File: src/rtl/minterm_pkg.sv
// Shared types and helpers for the minterm stream classifier.
package minterm_pkg;

    localparam int MAX_W = 8;

    // 4-input exercise: on-set {2,7,15}, don't-care set {3,8,11,12}
    localparam logic [15:0] DEF_ONSET = 16'h8084;
    localparam logic [15:0] DEF_DCSET = 16'h1908;

    typedef struct packed {
        logic             sop;
        logic             pos;
        logic             dc;
        logic [MAX_W-1:0] data;
    } mt_res_t;

    function automatic logic [31:0] sat_inc(input logic [31:0] v, input int unsigned w);
        logic [32:0] max_v;
        max_v = (33'd1 << w) - 33'd1;
        if ({1'b0, v} >= max_v) return v;
        return v + 32'd1;
    endfunction

endpackage

File: src/rtl/minterm_lut.sv
// Combinational minterm lookup: vector -> SOP/POS/don't-care result.
module minterm_lut
    import minterm_pkg::*;
#(
    parameter int                    WIDTH = 4,
    parameter logic [(1<<WIDTH)-1:0] ONSET = DEF_ONSET,
    parameter logic [(1<<WIDTH)-1:0] DCSET = DEF_DCSET
) (
    input  logic [WIDTH-1:0] vec_i,
    output mt_res_t          res_o
);

    if (WIDTH < 1 || WIDTH > MAX_W || (ONSET & DCSET) != '0) begin : g_bad_params
        $fatal(1, "minterm_lut: illegal WIDTH or overlapping ONSET/DCSET");
    end

    logic on, dc;
    assign on = ONSET[vec_i];
    assign dc = DCSET[vec_i];

    always_comb begin
        res_o                  = '0;
        res_o.sop              = on & ~dc;
        res_o.pos              = on | dc;
        res_o.dc               = dc;
        res_o.data[WIDTH-1:0]  = vec_i;
    end

endmodule

File: src/rtl/minterm_stream_classifier.sv
// Two-stage valid/ready classifier with saturating hit and don't-care counters.
module minterm_stream_classifier
    import minterm_pkg::*;
#(
    parameter int                    WIDTH = 4,
    parameter logic [(1<<WIDTH)-1:0] ONSET = DEF_ONSET,
    parameter logic [(1<<WIDTH)-1:0] DCSET = DEF_DCSET,
    parameter int                    CNT_W = 8
) (
    input  logic             clk,
    input  logic             reset,
    input  logic             in_valid,
    output logic             in_ready,
    input  logic [WIDTH-1:0] in_data,
    output logic             out_valid,
    input  logic             out_ready,
    output logic             out_sop,
    output logic             out_pos,
    output logic             out_dc,
    output logic [WIDTH-1:0] out_data,
    input  logic             clr_counts,
    output logic [CNT_W-1:0] hit_count,
    output logic [CNT_W-1:0] dc_count
);

    logic             s1_v_q, s2_v_q;
    logic [WIDTH-1:0] s1_data_q;
    mt_res_t          res_q, lut_res;
    logic [CNT_W-1:0] hit_q, hit_d, dc_q, dc_d;
    logic [31:0]      hit_inc, dc_inc;
    logic             s1_load, s2_load, in_fire, out_fire;
    logic             unused_bits;

    minterm_lut #(.WIDTH(WIDTH), .ONSET(ONSET), .DCSET(DCSET)) u_lut (
        .vec_i (s1_data_q),
        .res_o (lut_res)
    );

    // Ready ripples back combinationally so a full pipe still streams at 1/cycle
    assign s2_load  = !s2_v_q || out_ready;
    assign s1_load  = !s1_v_q || s2_load;
    assign in_ready = !reset && s1_load;
    assign in_fire  = in_valid && in_ready;
    assign out_fire = s2_v_q && out_ready;

    always_comb begin
        hit_inc = sat_inc(32'(hit_q), CNT_W);
        dc_inc  = sat_inc(32'(dc_q), CNT_W);
        hit_d   = hit_q;
        dc_d    = dc_q;
        if (clr_counts) begin
            hit_d = '0;
            dc_d  = '0;
        end else if (out_fire) begin
            if (res_q.sop) hit_d = hit_inc[CNT_W-1:0];
            if (res_q.dc)  dc_d  = dc_inc[CNT_W-1:0];
        end
    end

    always_ff @(posedge clk) begin
        if (reset) begin
            s1_v_q    <= 1'b0;
            s2_v_q    <= 1'b0;
            s1_data_q <= '0;
            res_q     <= '0;
            hit_q     <= '0;
            dc_q      <= '0;
        end else begin
            if (s1_load) s1_v_q <= in_fire;
            if (in_fire) s1_data_q <= in_data;
            if (s2_load) s2_v_q <= s1_v_q;
            if (s2_load && s1_v_q) res_q <= lut_res;
            hit_q <= hit_d;
            dc_q  <= dc_d;
        end
    end

    assign out_valid   = s2_v_q;
    assign out_sop     = res_q.sop;
    assign out_pos     = res_q.pos;
    assign out_dc      = res_q.dc;
    assign out_data    = res_q.data[WIDTH-1:0];
    assign hit_count   = hit_q;
    assign dc_count    = dc_q;
    assign unused_bits = ^{res_q.data, hit_inc, dc_inc};

endmodule

File: config.mk
export PLATFORM = asap7
export DESIGN_NAME = minterm_stream_classifier
export DESIGN_NICKNAME = d
export VERILOG_FILES = /design/src/rtl/minterm_pkg.sv /design/src/rtl/minterm_lut.sv /design/src/rtl/minterm_stream_classifier.sv
export SDC_FILE = /design/constraint.sdc
export NUM_CORES = 1
export LEC_CHECK = 0
export ABC_AREA = 1
export BUFFER_PORTS_ARGS = -buffer_cell BUFx2_ASAP7_75t_R
export CAP_MARGIN = 0
export CORE_ASPECT_RATIO = 1.2
export CORE_MARGIN = 2
export CORE_UTILIZATION = 50
export CORNER = BC
export DETAILED_ROUTE_END_ITERATION = 6
export PLACE_DENSITY = 0.74
export SYNTH_ARGS = -nofsm -noshare
export SYNTH_HDL_FRONTEND = slang
export SYNTH_SLANG_ARGS = --single-unit
File: constraint.sdc
# times in ps, capacitances in fF
create_clock -name clk -period 250 [get_ports clk]
set_input_delay 0 -clock clk [delete_from_list [all_inputs] [get_ports clk]]
set_output_delay 0 -clock clk [all_outputs]
set_load 10 [all_outputs]
==> out/results.ini, run 1 <==
[global_routing]
grt-ovfl-total = 0
grt_first_pass_wirelength_um = 731
grt_use_total_pct = 4.58
grt_max_degree = 14
grt_pass1_vias = 1584

[placement]
dpl_cell_area_um2 = 28.7
io_buffers = 33
routabilityCongestion = 0.532
dpl.hpwl_um = 339

[run_status]
status = completed

[worst_setup_path]
timing.rr.start = out_valid$_SDFFE_PP0P_
critPathArrivalTime_ps = 225
end_kind = register
crit_start = out_valid$_SDFFE_PP0P_
timing.rr.end = u_lut.dc$_DFF_P_
criticalPathCategory = reg2reg
required_ps = 287
startpoint_type = register
worstRegToRegCells = 7
endpoint = u_lut.dc$_DFF_P_
worstPathMaxFanout = 13
regToRegSetupSlack_ps = 61

[logic_synthesis]
synth_comb_area_leader = simple AND/OR/NAND/NOR gates
netlist_instances = 202
yosysSeqAreaShare_pct = 35.7
synth_area_leaders = DFFHQNx1 36%, AOI21x1 8.8%, OAI21x1 8.3%
syn_area_per_cell_um2 = 0.125
yosysUniqueCellTypes = 22
ys_warn_count = 1
synth-compound-area-share_pct = 23.8
synthesis.area_um2 = 25.3
yosys.area_share.simple_pct = 26.3
syn_nets = 211
yosys.area_share.adder_pct = 0
yosys.area.top_type = DFFHQNx1
ys_seq_elements = 31
synth_xor_area_share_pct = 4.43
yosysTopAreaCellShare_pct = 35.7

[pwr]
power_density_nw_per_um2 = 13800
totalPowerFinal_uw = 424
p_leak_uw = 0.0174
vdd_drop_max_mv = 2.81

[cells_and_area]
final_common_cell = BUFx2
layout.nets = 257
fin_area_um2 = 30.7
antenna_cells = 0
fillCellCount = 285
layout_common_cells = 52 x BUFx2, 41 x INVx1, 31 x DFFHQNx1
drive_above_1_share_pct = 30.9
syn_to_final_growth_pct = 21.4

[floorplan]
pin_count = 34
die_w_um = 10.5
die-height_um = 11.8
rows = 28
initial_utilization_pct = 52.1
coreArea_um2 = 48.6
die-area_um2 = 124

[timing]
slew_viol_final = 0
max_freq_ghz = 5.30
worst_slew_pin_slew_ps = 102
finalCriticalPeriod_ps = 189
setup_tns_ps = 0
hold_viol = 0
rsz0062_at_grt = no
skew_ps = 3.34
period_share_pct = 75.5
hold_slack_ps = 2.19
worst_slew_margin_rel_pct = 68.0
setup_viol = 0

[cts]
cts_setup_buffers = 0
h-tree-depth = 2
clockBufferDepth = 2
clk_pin_slew_ps = 24
clk-insertion-delay-late_ps = 38
ctsRootBufferMaster = BUFx2
cts_buffers = 5
numClockSinks = 31
cts_hold_buffers = 14
postCtsResizedCells = 0
cts_tree = built

[drt]
wl_um = 430
first_iter_violations = 35
wire_per_inst_um = 1.41
ant_nets = 0
routed_via_density = 5.51
drc = 0
drt_first_pass_iters = 2
dr_total_vias = 1680

[hold_path]
hold_class = in2reg

[job]
maxCapViolCount = 0

==> sequential cells by signal (all words and copies together), names as in the netlist, 4 cells and up <==
| name | flops |
|---|---|
| dc_count | 8 |
| hit_count | 8 |
| out_data | 4 |
| s1_data_q | 4 |
==> per-stage QoR <==
step | util, % | setup WS (ps) | cells
floorplan | - | 45.1 | 202
global placement | 59.0 | 63.9 | 283
detailed placement | 59.0 | 59.2 | 283
CTS | 63.3 | 63.1 | 305
global route | 63.3 | 53.9 | 305
finish | 63.3 | 61.4 | 305
==> logic make-up (layout without fill, tap and decap cells) <==
group	after synthesis	in the layout
buffers and inverters	49	96
XOR/XNOR	7	7
flip-flops	31	31
AO/OA/AOI/OAI	51	51
AND/OR/NAND/NOR	64	64
==> worst min path at each step <==
stage,from,endpoint,cells past startpoint
floorplan,in_data[0],s1_data_q[0]$_SDFFE_PP0P_,2
global route,in_data[3],s1_data_q[3]$_SDFFE_PP0P_,5
detailed placement,reset,s1_v_q$_SDFFE_PP0P_,2
global placement,reset,s1_v_q$_SDFFE_PP0P_,2
CTS,in_data[3],s1_data_q[3]$_SDFFE_PP0P_,5
finish,in_data[3],s1_data_q[3]$_SDFFE_PP0P_,5
==> power breakdown <==
group	internal, uW	switching (uW)	total [uW]
clock	108	68.8	176
sequential	193	3.71	196
combinational	17.8	33.4	51.2
total	318	106	424
==> per-layer routing <==
layer | part of all wire, % | vias to the layer above | routed length, um | track usage [%]
M3 | 51 | 55 | 218 | 9.76
M7 | 0 | - | 0 | 0
M5 | 4.2 | 0 | 18 | 1.68
M4 | 7.4 | 25 | 32 | 2.23
M2 | 37 | 877 | 160 | 8.57
M1 | - | 723 | - | -
M6 | 0 | 0 | 0 | 0
==> worst max-delay path, cell delays in order, from the launching register on <==
cell	delay (ps)
DFFHQNx1	52
NOR2x2	18
AOI21x1	21
NAND2x2	28
NAND2x1	21
OAI21x1	18
AOI21x1	17
NOR2x2	10
==> cells in the mapped netlist <==
master and number:
INVx1 41, DFFHQNx1 31, NAND2x1 22, NOR2x1 22, AOI21x1 19, OAI21x1 18
NOR3x1 7, XOR2x2 7, BUFx2 6, OA211x2 5, OA21x2 5, NAND3x1 4
AOI211x1 3, NOR2x2 3, OR3x1 2, AND2x2 1, AND3x1 1, AND4x1 1
AO21x1 1, BUFx4f 1, BUFx6f 1, NAND2x2 1
==> cell type report <==
type	instances	area (um2)	share of cell area [%]
Clock buffer	8	1.06	3.46
Inverter	41	1.79	5.83
Multi-Input combinational cell	122	13.8	44.9
Tap cell	56	1.63	5.31
Timing Repair Buffer	47	3.43	11.1
Sequential cell	31	9.04	29.4
No activity file was read; power rests on OpenSTA's default activity.
==> inputs of run 2 (changes only) <==
ABC_AREA = 0   (was 1)
PLACE_DENSITY = 0.75   (was 0.74)
clock period = 190 ps   (was 250 ps; I/O delays follow)
==> run 2 against run 1 <==
Effect of this change: hold slack better by 1.1 ps; total power up 16%; clock skew down 0.60 ps; core utilization up 3.6 points; sequential power up 34%; register-to-register slack worse by 40 ps; via count up 3.4%; routed wire length up 6.3%; global-route usage up 0.64 points; critical path depth down 3; cell area down 8.5%; critical path type unchanged; largest cell class unchanged; largest power group unchanged.
==> out/results.ini, run 2 <==
[run_status]
status = completed

[worst_setup_path]
end_kind = register
required_ps = 221
startpoint_type = register
worstPathMaxFanout = 5
criticalPathCategory = reg2reg
critPathArrivalTime_ps = 200

[logic_synthesis]
synth_xor_area_share_pct = 0
yosys.area_share.adder_pct = 0
synth_comb_area_leader = simple AND/OR/NAND/NOR gates
yosysSeqAreaShare_pct = 41.0
synth-compound-area-share_pct = 20.3
yosys.area_share.simple_pct = 31.0
yosysMostFrequentCell = INVx1
ys_seq_elements = 31
async_flop_share_pct = 0
yosys.area.top_type = DFFHQNx1
syn_area_per_cell_um2 = 0.124
yosys-top-cells-count = 32 x INVx1, 31 x DFFHQNx1, 15 x OR3x1
ys_warn_count = 1
yosysTopAreaCellShare_pct = 41.0
synthesis.area_um2 = 22.0
netlist_instances = 177
syn_nets = 186
yosysUniqueCellTypes = 26
synthFlopType = DFFHQNx1
synth_area_leaders = DFFHQNx1 41%, INVx1 6.4%, OA211x2 6.4%

[timing]
finalCriticalPeriod_ps = 168
slew_viol_final = 0
setup_slack_ps = 21.7
rsz0062_at_grt = no
hold_viol = 0
max_freq_ghz = 5.94
period_share_pct = 88.6
worst_slew_pin_slew_ps = 59.4
setup_viol = 0
worst_slew_margin_rel_pct = 81.4
setup_tns_ps = 0
skew_ps = 2.74

[job]
maxCapViolCount = 0

[pwr]
power_density_nw_per_um2 = 17400
vdd_drop_max_mv = 3.25
p_leak_uw = 0.0171
totalPowerFinal_uw = 490

[cells_and_area]
final_common_cell = BUFx2
layout_common_cells = 58 x BUFx2, 32 x INVx1, 31 x DFFHQNx1
fin_util_pct = 66.9
syn_to_final_growth_pct = 27.7
fillCellCount = 228
antenna_cells = 0
layout.nets = 246
final_cells = 290
drive_above_1_share_pct = 40.3

[global_routing]
grt-ovfl-total = 0
grt_use_total_pct = 5.23
grt_pass1_vias = 1712
grt_first_pass_wirelength_um = 771
grt_max_degree = 13

[floorplan]
pin_count = 34
die-area_um2 = 113
rows = 26
coreArea_um2 = 42.1
initial_utilization_pct = 52.4
die-height_um = 11.3
die_w_um = 10.1

[drt]
drc = 0
drt_first_pass_iters = 4
routed_via_density = 5.99
first_iter_violations = 47
wl_um = 457
wire_per_inst_um = 1.58
ant_nets = 0
dr_total_vias = 1737

[placement]
io_buffers = 33
dpl.hpwl_um = 359
routabilityCongestion = 0.527
dp.cells = 263
pre_cts_ws_ps = 18.1

[cts]
postCtsResizedCells = 0
h-tree-depth = 2
clockBufferDepth = 2
cts_setup_buffers = 0
ctsRootBufferMaster = BUFx2
clk_pin_slew_ps = 21
cts_buffers = 5
cts_tree = built
numClockSinks = 31
clk-insertion-delay-late_ps = 37

[hold_path]
hold_class = in2reg

## run 2: cell families after synthesis
logic type | after synthesis
AOI/OAI and AO/OA | 39
DFF | 31
buffers and inverters | 36
and+or+nand+nor | 71
## run 2: worst max-delay path, cell delays in order (launching register included)
cell	delay (ps)
DFFHQNx1	51
OR4x1	36
OR5x1	43
NAND2x1	11
AND3x2	21
## run 2: per-stage QoR
stage | hold WS, ps | area (um2)
2_1_floorplan | 3.58 | 22.0
3_3_place_gp | 17.0 | 26.1
3_5_place_dp | 17.6 | 26.1
4_1_cts | 0.288 | 28.1
5_1_grt | 2.32 | 28.1
6_report | 3.26 | 28.1
## run 2: layer usage
metal | wire [um] | up-vias | track usage (%)
M7 | 0 | - | 0
M6 | 0 | 0 | 0
M5 | 15 | 0 | 1.59
M4 | 33 | 24 | 2.13
M3 | 251 | 80 | 11.9
M2 | 156 | 907 | 9.50
M1 | - | 726 | -
## run 2: what timing repair did
action,CTS,global route
hold buffers,18,1
endpoints found under the setup margin,0,0
hold endpoints to repair,20,1
## run 2: final cells by class
cell class,count,area [um2],area share (%)
Sequential cell,31,9.04,32.1
Multi-Input combinational cell,110,11.3,40.1
Tap cell,52,1.52,5.39
Clock buffer,8,0.671,2.38
Timing Repair Buffer,57,4.23,15.0
Inverter,32,1.40,4.97
## run 2: path summary, 6_finish.rpt
| path | slack (ps) | to | from | depth (start not counted) |
|---|---|---|---|---|
| max | 22 | hit_count[6]$_SDFFE_PP0P_ | hit_count[2]$_SDFFE_PP0P_ | 4 |
| min | 3 | s1_data_q[1]$_SDFFE_PP0P_ | in_data[1] | 4 |
| min reg2reg | 42 | out_pos$_SDFFE_PP0P_ | out_pos$_SDFFE_PP0P_ | 1 |
| max reg2reg | 22 | hit_count[6]$_SDFFE_PP0P_ | hit_count[2]$_SDFFE_PP0P_ | 4 |
## run 2: report_power, final
| group | internal (uW) | switching [uW] |
|---|---|---|
| registers | 255 | 6.80 |
| logic | 31.3 | 45.5 |
| clock network | 67.2 | 84.2 |
==> inputs of run 3 (changes only) <==
CORE_MARGIN = not set   (was 2)
==> run 3 against run 2 <==
Effect of this change: total power down 6.5%; sequential share of layout area up 0.17 points; count of clock-buffer cells in the layout down 2; hold slack worse by 1.5 ps; largest cell class unchanged; first-iteration DRC count down 36%; cell area down 0.52%; non-clock buffer count up 1; via count up 0.23%; combinational power down 1%; die area down 34%; flip-flop and latch count unchanged.
==> out/results.ini, run 3 (synthesis results as in run 2) <==
[drt]
wl_um = 410
routed_via_density = 6.02
route.m4.wl_um = 28
ant_nets = 0
first_iter_violations = 30
drc = 0
routed-wl-m3_um = 227
dr_total_vias = 1741
wl_m2_um = 137
wire_per_inst_um = 1.42
drt_first_pass_iters = 2

[hold_path]
hold_class = in2reg
min_to = s1_data_q[2]$_SDFFE_PP0P_
holdPathStages = 4
hold_start = in_data[2]

[floorplan]
initial_utilization_pct = 52.4
pin_count = 34
coreArea_um2 = 42.1
rows = 26
die-area_um2 = 74.7
die-height_um = 9.27
die_w_um = 8.06

[cells_and_area]
drive_above_1_share_pct = 40.1
antenna_cells = 0
syn_to_final_growth_pct = 27.1
layout_common_cells = 58 x BUFx2, 32 x INVx1, 31 x DFFHQNx1
final_common_cell = BUFx2
layout.nets = 247

[cts]
ctsRootBufferMaster = BUFx2
cts_buffers = 5
clockBufferDepth = 2
clk_pin_slew_ps = 20
postCtsResizedCells = 0
numClockSinks = 31
cts_tree = built
clk-insertion-delay-late_ps = 36
h-tree-depth = 2

[pwr]
power_density_nw_per_um2 = 16400
p_leak_uw = 0.0171
vdd_drop_max_mv = 3.22

[timing]
hold_viol = 0
finalCriticalPeriod_ps = 168
setup_tns_ps = 0
rsz0062_at_grt = no
skew_ps = 2.44
max_freq_ghz = 5.95
setup_viol = 0
slew_viol_final = 0
worst_slew_pin_slew_ps = 59.2
setup_slack_ps = 22.0
period_share_pct = 88.4
worst_slew_margin_rel_pct = 81.5

[worst_setup_path]
end_kind = register
slowest_delay_ps = 50
crit_family = simple AND/OR/NAND/NOR gates
worstPathMaxFanout = 5
path_cells = OR4x1, OR5x1, NAND2x1, AND3x2
slowest_stage = DFFHQNx1
timing.rr.end = dc_count[6]$_SDFFE_PP0P_
startpoint_type = register
criticalPathCategory = reg2reg
worstRegToRegCells = 4
required_ps = 220
timing.rr.start = dc_count[0]$_SDFFE_PP0P_
critPathBufInv = 0
regToRegSetupSlack_ps = 22
critPathArrivalTime_ps = 198
critical_path_depth = 4

[global_routing]
grt-ovfl-total = 0
grt_max_degree = 13
grt_use_total_pct = 7.14
grt_first_pass_wirelength_um = 694
grt_pass1_vias = 1732

[placement]
io_buffers = 33
pre_cts_ws_ps = 18.8
dpl.hpwl_um = 323
routabilityCongestion = 0.505

[job]
maxCapViolCount = 0

[run_status]
status = completed

[run 3: repair_timing]
item                                    CTS  global route
endpoints found under the setup margin    0             0
endpoints found under the hold margin    16             1
setup buffers                             0             0
hold buffers                             18             1
[run 3: worst max-delay path by stage]
stage	slack, ps	end	start
5_1_grt	19	hit_count[6]$_SDFFE_PP0P_	hit_count[2]$_SDFFE_PP0P_
3_5_place_dp	19	hit_count[6]$_SDFFE_PP0P_	hit_count[2]$_SDFFE_PP0P_
4_1_cts	23	hit_count[6]$_SDFFE_PP0P_	hit_count[2]$_SDFFE_PP0P_
2_1_floorplan	23	u_lut.dc$_DFF_P_	s1_v_q$_SDFFE_PP0P_
3_3_place_gp	21	hit_count[6]$_SDFFE_PP0P_	hit_count[2]$_SDFFE_PP0P_
6_report	22	dc_count[6]$_SDFFE_PP0P_	dc_count[0]$_SDFFE_PP0P_
[run 3: metrics by stage]
stage	cells	power, uW	util (%)	area (um2)	hold WS (ps)
finish	289	458	66.5	28.0	1.74
global placement	264	338	62.2	26.2	17.0
detailed placement	264	339	62.2	26.2	17.1
CTS	288	458	66.4	27.9	0.624
global route	289	470	66.5	28.0	0.355
floorplan	177	324	-	22.0	3.58
[run 3: per-layer routing]
metal	up-vias	part of all wire (%)	GRT usage (%)
M1	726	-	-
M2	913	33	12.6
M3	77	55	16.2
M4	25	6.8	2.84
M5	0	4.1	2.87
M6	0	0	0
M7	-	0	0
[run 3: power by group]
group / switching (uW) / total (uW) / internal (uW) / leakage (uW)
Clock: 78.2 / 120 / 42.3 / 0.000261
Combinational: 44.7 / 75.8 / 31.1 / 0.0117
Sequential: 6.78 / 262 / 255 / 0.00507
[run 3: area by class of cell]
cell class                 count  area, um2
sequential                    31       9.04
multi-input combinational    110       11.3
fill                         244       14.1
inverter                      32       1.40
clock buffer                   6      0.437
timing repair buffer          58       4.32
tap                           52       1.52
[run 3: worst min-delay path: stages]
cell and delay, ps:
BUFx2 10, BUFx2 14, BUFx2 13, AO21x1 14
